### config.mk
export PLATFORM = asap7
export DESIGN_NAME = serial_receiver
export DESIGN_NICKNAME = d
export VERILOG_FILES = /design/src/rtl/serial_receiver.sv
export SDC_FILE = /design/constraint.sdc
export NUM_CORES = 1
export LEC_CHECK = 0
export BUFFER_PORTS_ARGS = -buffer_cell BUFx2_ASAP7_75t_R
export CAP_MARGIN = 40
export CORE_UTILIZATION = 45
export CORNER = BC
export CTS_BUF_LIST = BUFx8_ASAP7_75t_R
export DETAILED_ROUTE_END_ITERATION = 8
export PLACE_DENSITY = 0.73
export SLEW_MARGIN = 15
export SYNTH_ARGS = -nofsm -noshare
export SYNTH_HDL_FRONTEND = slang
export SYNTH_SLANG_ARGS = --single-unit
### constraint.sdc
# times in ps, capacitances in fF
create_clock -name clk -period 230 [get_ports clk]
set_input_delay 34.5 -clock clk [delete_from_list [all_inputs] [get_ports clk]]
set_output_delay 34.5 -clock clk [all_outputs]
set_load 1 [all_outputs]
### src/rtl/serial_receiver.sv
// Serial frame receiver: rebuilds LSB-first words from a valid-qualified bit stream,
// flags underrun/overrun frames and drives two active-low hex digits from the last good word.
module serial_receiver #(
    parameter int WIDTH = 8
) (
    input  logic             clk,
    input  logic             rst,
    input  logic             serIn,
    input  logic             serInValid,
    output logic [WIDTH-1:0] dataOut,
    output logic             dataValid,
    output logic             frameErr,
    output logic             errSticky,
    output logic [3:0]       frameCnt,
    output logic [6:0]       seg0,
    output logic [6:0]       seg1
);
    localparam int CW = $clog2(WIDTH + 1);
    localparam logic [CW-1:0] CNT_FULL = CW'(WIDTH);

    localparam logic [1:0] ST_IDLE  = 2'd0;
    localparam logic [1:0] ST_SHIFT = 2'd1;
    localparam logic [1:0] ST_DRAIN = 2'd2;

    logic [1:0]       state_q, state_d;
    logic [WIDTH-1:0] shift_q, shift_d;
    logic [CW-1:0]    cnt_q, cnt_d;
    logic [WIDTH-1:0] data_q, data_d;
    logic             valid_q, valid_d;
    logic             err_q, err_d;
    logic             sticky_q, sticky_d;
    logic [3:0]       fcnt_q, fcnt_d;

    function automatic logic [6:0] hex7(input logic [3:0] v);
        case (v)
            4'h0: hex7 = 7'b1000000;
            4'h1: hex7 = 7'b1111001;
            4'h2: hex7 = 7'b0100100;
            4'h3: hex7 = 7'b0110000;
            4'h4: hex7 = 7'b0011001;
            4'h5: hex7 = 7'b0010010;
            4'h6: hex7 = 7'b0000010;
            4'h7: hex7 = 7'b1111000;
            4'h8: hex7 = 7'b0000000;
            4'h9: hex7 = 7'b0010000;
            4'hA: hex7 = 7'b0001000;
            4'hB: hex7 = 7'b0000011;
            4'hC: hex7 = 7'b1000110;
            4'hD: hex7 = 7'b0100001;
            4'hE: hex7 = 7'b0000110;
            default: hex7 = 7'b0001110;
        endcase
    endfunction

    always_comb begin
        state_d  = state_q;
        shift_d  = shift_q;
        cnt_d    = cnt_q;
        data_d   = data_q;
        valid_d  = 1'b0;
        err_d    = 1'b0;
        sticky_d = sticky_q;
        fcnt_d   = fcnt_q;
        case (state_q)
            ST_IDLE: begin
                // Stale shift contents need no clearing: a full frame pushes all of them out.
                if (serInValid) begin
                    shift_d = {serIn, shift_q[WIDTH-1:1]};
                    cnt_d   = CW'(1);
                    state_d = ST_SHIFT;
                end
            end
            ST_SHIFT: begin
                if (serInValid) begin
                    if (cnt_q < CNT_FULL) begin
                        shift_d = {serIn, shift_q[WIDTH-1:1]};
                        cnt_d   = cnt_q + CW'(1);
                    end else begin
                        err_d    = 1'b1;
                        sticky_d = 1'b1;
                        cnt_d    = '0;
                        state_d  = ST_DRAIN;
                    end
                end else begin
                    if (cnt_q == CNT_FULL) begin
                        data_d   = shift_q;
                        valid_d  = 1'b1;
                        fcnt_d   = fcnt_q + 4'd1;
                        sticky_d = 1'b0;
                    end else begin
                        err_d    = 1'b1;
                        sticky_d = 1'b1;
                    end
                    cnt_d   = '0;
                    state_d = ST_IDLE;
                end
            end
            ST_DRAIN: begin
                if (!serInValid) begin
                    state_d = ST_IDLE;
                end
            end
            default: begin
                state_d = ST_IDLE;
                cnt_d   = '0;
            end
        endcase
    end

    always_ff @(posedge clk or negedge rst) begin
        if (!rst) begin
            state_q  <= ST_IDLE;
            shift_q  <= '0;
            cnt_q    <= '0;
            data_q   <= '0;
            valid_q  <= 1'b0;
            err_q    <= 1'b0;
            sticky_q <= 1'b0;
            fcnt_q   <= 4'd0;
        end else begin
            state_q  <= state_d;
            shift_q  <= shift_d;
            cnt_q    <= cnt_d;
            data_q   <= data_d;
            valid_q  <= valid_d;
            err_q    <= err_d;
            sticky_q <= sticky_d;
            fcnt_q   <= fcnt_d;
        end
    end

    assign dataOut   = data_q;
    assign dataValid = valid_q;
    assign frameErr  = err_q;
    assign errSticky = sticky_q;
    assign frameCnt  = fcnt_q;
    assign seg0      = hex7(data_q[3:0]);
    assign seg1      = hex7(data_q[7:4]);

endmodule
Yosys cells after proc, flatten, opt, wreduce, memory -nomap -nowiden:

Memories as Yosys holds them, arrays and structs flattened.
Cells that the tools add are included.

* register bits after elaboration: 29
* memory bits (read-only): 224
* input port bits: 4
* memories: 2

Memory list
* (no name shown): words 16, bits a word 7, rd ports 1, clocked after memory_dff 0, write ports 0, RTL line 35 `case (v)`
* (no name shown): words 16, bits a word 7, rd ports 1, clocked after memory_dff 0, write ports 0, RTL line 35

* $add $sub $neg: 2
* $lt $le $gt $ge: 1
* equal/unequal tests: 9
* mux-type cells: 22
* bitwise operators: 2
* reduce and logical (&&, ||, !) cells: 7

Operator list (count)
* 8-bit two-way mux: 3
* 8-bit case mux with 2 select lines: 1
* 4-bit two-way mux: 3
* 4-bit case mux with 3 select lines: 1
* 2-bit != test, second input constant: 5
* 1-bit two-way mux: 9
* 4-bit by 1-bit adder with 4-bit output, second input constant: 2
* 2-bit two-way mux: 4
* 2-bit case mux with 3 select lines: 1
* 3-bit AND reduction: 2
* 4-bit == test, second input constant: 1
* 4-bit less-than comparator, second input constant: 1
* 2-bit AND reduction: 2
* 4-bit AND reduction: 1
* 3-bit != test, second input constant: 1
* 2-bit by 1-bit == test with 1-bit output, second input constant: 1
* 2-bit == test, second input constant: 1
* 2-bit zero test: 1
* 1-bit inverter: 2
* 2-bit nonzero test: 1

Depth between registers and ports, before layout:

Gate-level depths: netlist (run 1).

* depth after elaboration: 4
* depth in mapped cells: 5
* mapped depth without buffers: 5

Worst setup path before layout (run 1):

Ideal clock, no wire load.

* path type: flip-flop to flip-flop
* start point: register cnt_q[3]
* end point: register fcnt_q[2], in the netlist frameCnt[2]
* library setup time: 15.3 ps
* data arrival time: 153.6 ps
* data required time: 214.7 ps
* path slack: 61.1 ps
* cell stages (with the launch flop): 6
* buffers on the path: 1
* period minus slack after synthesis: 168.9 ps
* cells stage by stage: DFFASRHQNx1 > INVx4 > AND5x2 > BUFx6f > AND3x1 > XNOR2x1

* longest elaborated chain between the ends: 2

RTL lines
* from (decl): RTL line 27 `logic [CW-1:0] cnt_q, cnt_d;`
* from (signal assigned): RTL line 123 `cnt_q <= cnt_d;`
* 4-bit == test: RTL line 85 `if (cnt_q == CNT_FULL) begin`
* 3-bit AND reduction (no line)
* to (signal assigned): RTL line 128 `fcnt_q <= fcnt_d;`
* to (decl): RTL line 32 `logic [3:0] fcnt_q, fcnt_d;`

Every way passes these cells.
A chain may end at the register's enable or synchronous reset.

Worst setup path after layout (run 1):

* start point: register data_q[1], in the netlist dataOut[1]
* end point: output port seg0[3]

* longest elaborated chain between the ends: 1

RTL lines
* from (decl): RTL line 28 `logic [WIDTH-1:0] data_q, data_d;`
* from (signal assigned): RTL line 124 `data_q <= data_d;`
* memory read 16 x 7 bit
* to (decl): RTL line 15 `output logic [6:0] seg0,`

Every way passes these cells.

==> run metrics, run 1 <==
outcome completed; skew final approximately 1.1 ps; routed length on M3 211 µm; reg2reg end frameCnt[0]$_DFFE_PN0P_; area of the multi-input gates ~12 µm²; Rel. slew slack 0.703; share of the yosys chip area belonging to registers 0.439; Initial Utilization 0.465; number of fill cells in the layout about 320; DIE WIDTH between 9 and 10 µm; first-pass GRT wire length just under 700 µm; FF-to-FF Start cnt_q[3]$_DFFE_PN0P_; FF/Latch Area 11.0 µm²; slowest stage delay, CP between 60 and 70 ps; WL/cell roughly 1.4 µm; most frequent cells in the layout 32 x BUFx2, 29 x DFFASRHQNx1, 29 x TIEHIx1; Reg clk slew, reported paths roughly 9.5 ps; DRT Wirelength about 420 µm; Inserted Clock Buffers 5; die area ~90 µm²; Non-Filler Instances 298; Area growth syn-to-layout 25.0%; Rows 27; DRC 0; CTS tree built; Tcrit/Tclk final 0.965; Setup violations, final 0; Mapped Cells 178; CP Data Required Time between 150 and 200 ps; largest net degree at the start of global routing 30; routability cong. about 0.54; top post-synthesis cells by area DFFASRHQNx1 44%, AOI21x1 7.4%, AND3x1 6.6%; clock sink total 29; critical path peak fanout 10; Slew @ Worst Pin ~95 ps; I/O Pins 33; R2R depth 5; Worst VDD drop 3.66 mV; gr ovfl total 0; vias in the first global route approximately 1600; dpl ws ~39 ps; CP max-delay cell DFFASRHQNx1; Antenna diodes 0; Synth top area share 0.439; Final Hold Violating Endpoints 0; final core utilization 0.581; Clock Root Buffer BUFx8; Final min period between 200 and 250 ps; Synth Area per Inst between 0.1 and 0.15 µm²; r2r setup slk about 40 ps; P per Cell Area approximately 13000 nW/µm²; via count around 1800; CTS Buffer Depth 2; CP Launch Point dataOut[1]$_DFFE_PN0P_; Buf/Inv on CP 2; routed wl M4 36 µm; Top Family by Delay on Critical Path flip-flops; cts hold-fix bufs 0; most common cell after layout, fill and taps aside BUFx2; maximum clock frequency between 4000 and 5000 MHz; unrepaired setup endpoints after global routing no; I/O Buffers 32; clock latency on the worst-skew pair between 30 and 40 ps; Yosys reg bits 29; kind of critical path reg -> out; Distinct cells, synth 30; Inst Count DP roughly 280; Hold Path Class in -> reg; final antenna-violating net count 0; Syn Std Cell Area 25.1 µm²; Yosys warning count 1; GRT Total Usage 0.0590; wl on M2 158 µm; worst setup margin approximately 8 ps; setup TNS 0 ps; First DRT Iteration DRCs 23; crit path DAT between 150 and 200 ps; startpoint types flop; chip height 9.46 µm; share of cells above drive strength 1 0.348; TritonRoute pass-1 iters 4; via density per instance between 5 and 6; post-DP HPWL 303 µm; Hold Path Depth 2; Max-Cap Viols 0; Synth area leader DFFASRHQNx1; Hold Path Origin serInValid; htree depth 2; core area ~54 µm²; Lkg Pwr approximately 20 nW; Layout Nets ~250; crit path capture type output port; final slew viol count 0; critical-path cell list INVx2, AND3x1, OR3x1, OA21x2, BUFx2; CP endpoint seg0[3]; Worst path depth 5
stage by stage:
stage	area (µm²)	hold slack, ps	total power, mW
finish	31.3	12.5	0.409
global route	31.3	11.8	0.420
CTS	30.5	12.3	0.410
detailed placement	29.4	39.2	0.228
global placement	29.4	39.1	0.227
floorplan	26.3	17.6	0.217
synthesized netlist by cell type (all sizes together):
master / instances
OR2: 1
AO21: 19
OR4: 1
XNOR2: 6
INV: 24
XOR2: 1
AND5: 1
AND4: 2
AOI21: 16
OR3: 3
TIEHI: 1
OAI21: 3
AO32: 4
AND2: 13
BUF: 10
AO22: 4
MAJ: 2
AND3: 19
NOR2: 8
OA21: 8
DFFASRHQN: 29
NAND2: 3
registers in the layout (all words and copies together), names as in the netlist:
| signal | flops |
|---|---|
| frameErr | 1 |
| frameCnt | 4 |
| dataOut | 8 |
| dataValid | 1 |
| errSticky | 1 |
| state_q | 2 |
| shift_q | 8 |
| cnt_q | 4 |
worst min-delay path by stage:
stage / end / slack, ps
finish: state_q[1]$_DFFE_PN0P_ / 12
floorplan: cnt_q[0]$_DFFE_PN0P_ / 18
detailed placement: shift_q[0]$_DFFE_PN0P_ / 39
global placement: shift_q[0]$_DFFE_PN0P_ / 39
CTS: shift_q[7]$_DFFE_PN0P_ / 12
global route: state_q[1]$_DFFE_PN0P_ / 12
cell type report:
cell class / count / area share
multi-input cells: 114 / 0.379
flip-flops and latches: 29 / 0.351
repair buffers: 41 / 0.105
well taps: 54 / 0.0503
tie cells: 29 / 0.0405
inverters: 24 / 0.0386
clock buffers: 6 / 0.0335
clock inverters: 1 / 0.00140
power by group:
part	switching (mW)	internal [mW]	total (mW)
combinational	0.0256	0.0186	0.0443
clock	0.0650	0.118	0.183
sequential	0.0120	0.169	0.181
worst register-to-register path: stages, from the launching register on:
cell	delay, ps
DFFASRHQNx1	57
INVx4	13
AND5x2	46
NAND2x2	29
INVx3	15
XNOR2x1	17
kinds of logic (layout without fill, tap and decap cells):
kind of cell / after synthesis / count (layout) / share of synthesized area
simple gates: 51 / 51 / 0.191
compound gates: 54 / 54 / 0.227
xor+xnor: 7 / 7 / 0.0460
fa+ha+maj: 2 / 2 / 0.0105
buf+inv: 34 / 72 / 0.0855
flops: 29 / 29 / 0.439
other cells: 1 / 29 / 0.00175
routing by layer:
metal / track usage / vias to the layer above / share of wire
M7: 0 / - / 0
M6: 0 / 0 / 0
M5: 0.0246 / 0 / 0.033
M4: 0.0194 / 23 / 0.086
M3: 0.114 / 94 / 0.50
M2: 0.130 / 953 / 0.38
M1: - / 696 / -
what timing repair did:
action	CTS	global route
setup buffers	0	7
endpoints found under the setup margin	0	6
gates resized for setup	0	0
No activity file was read; power rests on OpenSTA's default activity.
==> inputs of run 2 (changes only) <==
--- a/config.mk
+++ b/config.mk
@@ -7,11 +7,14 @@
 export LEC_CHECK = 0
 export BUFFER_PORTS_ARGS = -buffer_cell BUFx2_ASAP7_75t_R
 export CAP_MARGIN = 40
-export CORE_UTILIZATION = 45
+export CELL_PAD_IN_SITES_DETAIL_PLACEMENT = 2
+export CELL_PAD_IN_SITES_GLOBAL_PLACEMENT = 2
+export CORE_UTILIZATION = 38
 export CORNER = BC
 export CTS_BUF_LIST = BUFx8_ASAP7_75t_R
 export DETAILED_ROUTE_END_ITERATION = 8
-export PLACE_DENSITY = 0.73
+export PLACE_DENSITY = 0.87
+export SKIP_CTS_REPAIR_TIMING = 1
 export SLEW_MARGIN = 15
 export SYNTH_ARGS = -nofsm -noshare
 export SYNTH_HDL_FRONTEND = slang
==> run metrics, run 2 (synthesis gave the netlist of run 1 again) <==
outcome completed; wl on M2 203 µm (+28%); CP max-delay cell DFFASRHQNx1; maximum clock frequency 4590 MHz (+1.9%); crit path DAT 183 ps (-4 ps); routed wl M4 27 µm (-25%); routed length on M3 271 µm (+28%); post-DP HPWL 370 µm (+22%); GRT Total Usage 0.0636 (+0.00461); Rows 29 (+7.4%); Rel. slew slack 0.702 (-0.00103); Antenna diodes 0 (unchanged); P per Cell Area 12400 nW/µm² (-4.9%); WL/cell 1.69 µm (+20%); unrepaired setup endpoints after global routing no; I/O Buffers 32 (unchanged); startpoint types flop; slowest stage delay, CP 57 ps (-8 ps); largest net degree at the start of global routing 30 (unchanged); First DRT Iteration DRCs 12 (-48%); Inserted Clock Buffers 5 (unchanged); Final Hold Violating Endpoints 0 (unchanged); most common cell after layout, fill and taps aside BUFx2; setup TNS 0 ps (unchanged); DRT Wirelength 522 µm (+24%); CP Data Required Time 196 ps (about the same); vias in the first global route 1782 (+14%); Worst VDD drop 3.29 mV (-10%); Clock Root Buffer BUFx8; die area 102 µm² (+14%); Reg clk slew, reported paths 10 ps (about the same); routability cong. 0.520 (-3.1%); final slew viol count 0 (unchanged); Slew @ Worst Pin 95.2 ps (+0.329 ps); CTS tree built; DRC 0 (unchanged); via density per instance 5.93 (about the same); core area 63.0 µm² (+17%); Max-Cap Viols 0 (unchanged); Lkg Pwr 20.3 nW (+1.5%); clock sink total 29 (unchanged); share of cells above drive strength 1 0.356 (+0.00764); via count 1827 (+3.5%); I/O Pins 33 (unchanged); first-pass GRT wire length 832 µm (+21%); kind of critical path reg -> out; skew final 1.41 ps (+0.326 ps); Area growth syn-to-layout 26.6%; Setup violations, final 0 (unchanged); Initial Utilization 0.398 (-0.0669); htree depth 2 (unchanged); Tcrit/Tclk final 0.947 (-0.0179); Layout Nets 253 (+2.0%); clock latency on the worst-skew pair 35 ps (about the same); Hold Path Class in -> reg; CTS Buffer Depth 2 (unchanged); crit path capture type output port; Final min period 218 ps (-4.11 ps); critical path peak fanout 9 (-1); DIE WIDTH 10.1 µm (+7.0%); TritonRoute pass-1 iters 2 (-2); Post-Place Cell Area 29.7 µm² (+0.99%); gr ovfl total 0 (unchanged); chip height 10.1 µm (+7.0%); critical-path cell list INVx2, OR3x1, AO21x1, NAND2x1, BUFx2; final antenna-violating net count 0 (unchanged); final design area excluding fillers 31.7 µm² (+1.3%); most frequent cells in the layout 32 x BUFx2, 29 x DFFASRHQNx1, 29 x TIEHIx1; Top Metal Used M5
## run 2: path summary, 6_finish.rpt
path	endpoint	cells after the start	start	slack [ps]
max in group asynchronous	frameCnt[3]$_DFFE_PN0P_	1	rst	196
max reg2reg	frameCnt[0]$_DFFE_PN0P_	5	cnt_q[3]$_DFFE_PN0P_	40
min in group asynchronous	shift_q[0]$_DFFE_PN0P_	1	rst	14
min	shift_q[7]$_DFFE_PN0P_	2	serIn	13
min reg2reg	errSticky$_DFFE_PN0P_	1	errSticky$_DFFE_PN0P_	39
max	seg1[6]	5	dataOut[4]$_DFFE_PN0P_	12
## run 2: final cells by class
cell class | instances | area [µm²]
Multi-Input combinational cell | 114 | 11.9
Timing Repair Buffer | 46 | 3.67
Clock buffer | 5 | 0.875
Tap cell | 58 | 1.69
Clock inverter | 3 | 0.131
Tie cell | 29 | 1.27
Sequential cell | 29 | 11.0
Fill cell | 456 | 31.3
Inverter | 24 | 1.21
## run 2: power by group
group	internal [mW]	total, mW	switching [mW]	leakage [nW]
clock network	0.101	0.168	0.0666	0.810
logic	0.0187	0.0453	0.0266	16.0
registers	0.169	0.181	0.0120	3.54
total	0.289	0.394	0.105	20.3
## run 2: per-stage QoR
stage / hold WS (ps) / total power, mW / utilization / worst slack, ps / cells
after floorplan: 17.6 / 0.217 / - / 61.1 / 206
after global placement: 39.2 / 0.227 / 0.472 / 42.2 / 290
after detailed placement: 39.5 / 0.229 / 0.472 / 39.8 / 290
after CTS: 12.2 / 0.397 / 0.488 / 1.72 / 298
after global routing: 11.7 / 0.407 / 0.504 / 5.70 / 308
final: 12.6 / 0.394 / 0.504 / 12.2 / 308
## run 2: routing by layer
metal | vias to the layer above | track usage
M5 | 0 | 0.0211
M3 | 50 | 0.136
M7 | - | 0
M2 | 1046 | 0.131
M4 | 22 | 0.0207
M1 | 709 | -
M6 | 0 | 0
## run 2: critical path: cells and delay by family (launching register included)
family	cells	cell delay, ps
flip-flops	1	57
AND/OR/NAND/NOR	2	37
buffers and inverters	2	34
AO/OA/AOI/OAI	1	19
==> inputs of run 3 (changes only) <==
--- a/config.mk
+++ b/config.mk
@@ -13,6 +13,7 @@
 export CORNER = BC
 export CTS_BUF_LIST = BUFx8_ASAP7_75t_R
 export DETAILED_ROUTE_END_ITERATION = 8
+export HOLD_SLACK_MARGIN = 15.0
 export PLACE_DENSITY = 0.87
 export SKIP_CTS_REPAIR_TIMING = 1
 export SLEW_MARGIN = 15
==> run metrics, run 3 (synthesis gave the netlist of run 1 again) <==
DIE WIDTH 10.1 µm (unchanged); clock latency on the worst-skew pair 35 ps (about the same); final slew viol count 0 (unchanged); clock power share 0.425 (about the same); die area 102 µm² (unchanged); skew final 1.60 ps (+0.188 ps); Psw 106 µW (+0.32%); CTS tree built; Setup violations, final 0 (unchanged); most common cell after layout, fill and taps aside BUFx2; DRC 0 (unchanged); setup TNS 0 ps (unchanged); critical path peak fanout 9 (unchanged); Lkg Pwr 20.4 nW (+0.43%); sequential share of power 0.458 (about the same); I/O Pins 33 (unchanged); Initial Utilization 0.398 (unchanged); Slew @ Worst Pin 95.2 ps (-0.0598 ps); crit path DAT 183 ps (about the same); GRT Total Usage 0.0636 (unchanged); switching share of total power 0.267 (about the same); I/O Buffers 32 (unchanged); Reg clk slew, reported paths 10 ps (about the same); Area growth syn-to-layout 27.2%; largest net degree at the start of global routing 30 (unchanged); startpoint types flop; final core utilization 0.506 (+0.00231); first-pass GRT wire length 832 µm (unchanged); R2R depth 5 (unchanged); routability cong. 0.520 (unchanged); Rows 29 (unchanged); via density per instance 5.96 (+0.44%); post-DP HPWL 370 µm (unchanged); TritonRoute pass-1 iters 2 (unchanged); Hold Path Class in -> async; crit path capture type output port; most frequent cells in the layout 34 x BUFx2, 29 x DFFASRHQNx1, 29 x TIEHIx1; Final Hold Violating Endpoints 0 (unchanged); Inst Count DP 290 (unchanged); Rel. slew slack 0.703 (about the same); Non-Filler Instances 310 (+0.65%); First DRT Iteration DRCs 12 (unchanged); slowest stage delay, CP 57 ps (about the same); r2r setup slk 41 ps (about the same); Logic pwr share 0.116 (about the same); Inserted Clock Buffers 5 (unchanged); core area 63.0 µm² (unchanged); critical-path cell list INVx2, OR3x1, AO21x1, NAND2x1, BUFx2; reg2reg end frameCnt[0]$_DFFE_PN0P_; chip height 10.1 µm (unchanged); via count 1847 (+1.1%); kind of critical path reg -> out; Antenna diodes 0 (unchanged); dpl ws 39.8 ps (unchanged); CP max-delay cell DFFASRHQNx1; maximum clock frequency 4590 MHz (about the same); vias in the first global route 1782 (unchanged); final antenna-violating net count 0 (unchanged); internal power 289 µW (+0.19%); clock sink total 29 (unchanged); unrepaired setup endpoints after global routing no; CP Data Required Time 196 ps (about the same); worst setup margin 12.2 ps (+0.0410 ps); CTS Buffer Depth 2 (unchanged); Post-Place Cell Area 29.7 µm² (unchanged); Layout Nets 255 (+0.79%); outcome completed; Final min period 218 ps (-0.0410 ps); gr ovfl total 0 (unchanged); final design area excluding fillers 31.9 µm² (+0.46%); htree depth 2 (unchanged); Worst VDD drop 3.29 mV (about the same); DRT Wirelength 521 µm (-0.19%); share of cells above drive strength 1 0.361 (+0.00511); FF-to-FF Start cnt_q[3]$_DFFE_PN0P_; P per Cell Area 12400 nW/µm² (-0.23%); Tcrit/Tclk final 0.947 (about the same); Clock Root Buffer BUFx8; WL/cell 1.68 µm (-0.84%); Max-Cap Viols 0 (unchanged)
## run 3: cell types whose count changed in the layout (fill, tap and decap cells not counted)
cell,change
BUFx2,+2
## run 3: power by group through the flow
stage | registers [mW] | clock network, mW | logic, mW
5_1_grt | 0.182 | 0.177 | 0.0489
4_1_cts | 0.181 | 0.171 | 0.0445
6_report | 0.181 | 0.168 | 0.0460
3_5_place_dp | 0.185 | 0 | 0.0443
2_1_floorplan | 0.182 | 0 | 0.0355
3_3_place_gp | 0.184 | 0 | 0.0434
## run 3: area by class of cell
type	instances	area, µm²
clock inverters	3	0.131
flip-flops and latches	29	11.0
well taps	58	1.69
repair buffers	48	3.82
tie cells	29	1.27
clock buffers	5	0.875
multi-input cells	114	11.9
fillers	455	31.1
inverters	24	1.21
## run 3: worst max-delay path by stage
stage,end,startpoint,depth (start not counted)
6_report,seg1[6],dataOut[4]$_DFFE_PN0P_,5
4_1_cts,seg1[4],dataOut[6]$_DFFE_PN0P_,4
3_3_place_gp,seg1[0],dataOut[6]$_DFFE_PN0P_,4
3_5_place_dp,seg1[4],dataOut[6]$_DFFE_PN0P_,4
5_1_grt,seg1[6],dataOut[4]$_DFFE_PN0P_,5
2_1_floorplan,frameCnt[2]$_DFFE_PN0P_,cnt_q[3]$_DFFE_PN0P_,5
## run 3: through the flow
step | hold slack, ps | power (mW)
detailed placement | 39.5 | 0.229
global route | 16.1 | 0.408
global placement | 39.2 | 0.227
CTS | 12.2 | 0.397
finish | 13.8 | 0.395
floorplan | 17.6 | 0.217
## run 3: critical path, delay by kind of cell, from the launching register on
kind            cells  cell delay (ps)
compound gates      1               19
buf+inv             2               35
flops               1               57
simple gates        2               37
## run 3: per-layer routing
layer	track usage	up-vias	routed length, µm
M1	-	712	-
M3	0.136	57	269
M6	0	0	0
M7	0	-	0
M4	0.0207	22	30
M2	0.131	1056	202
M5	0.0211	0	19
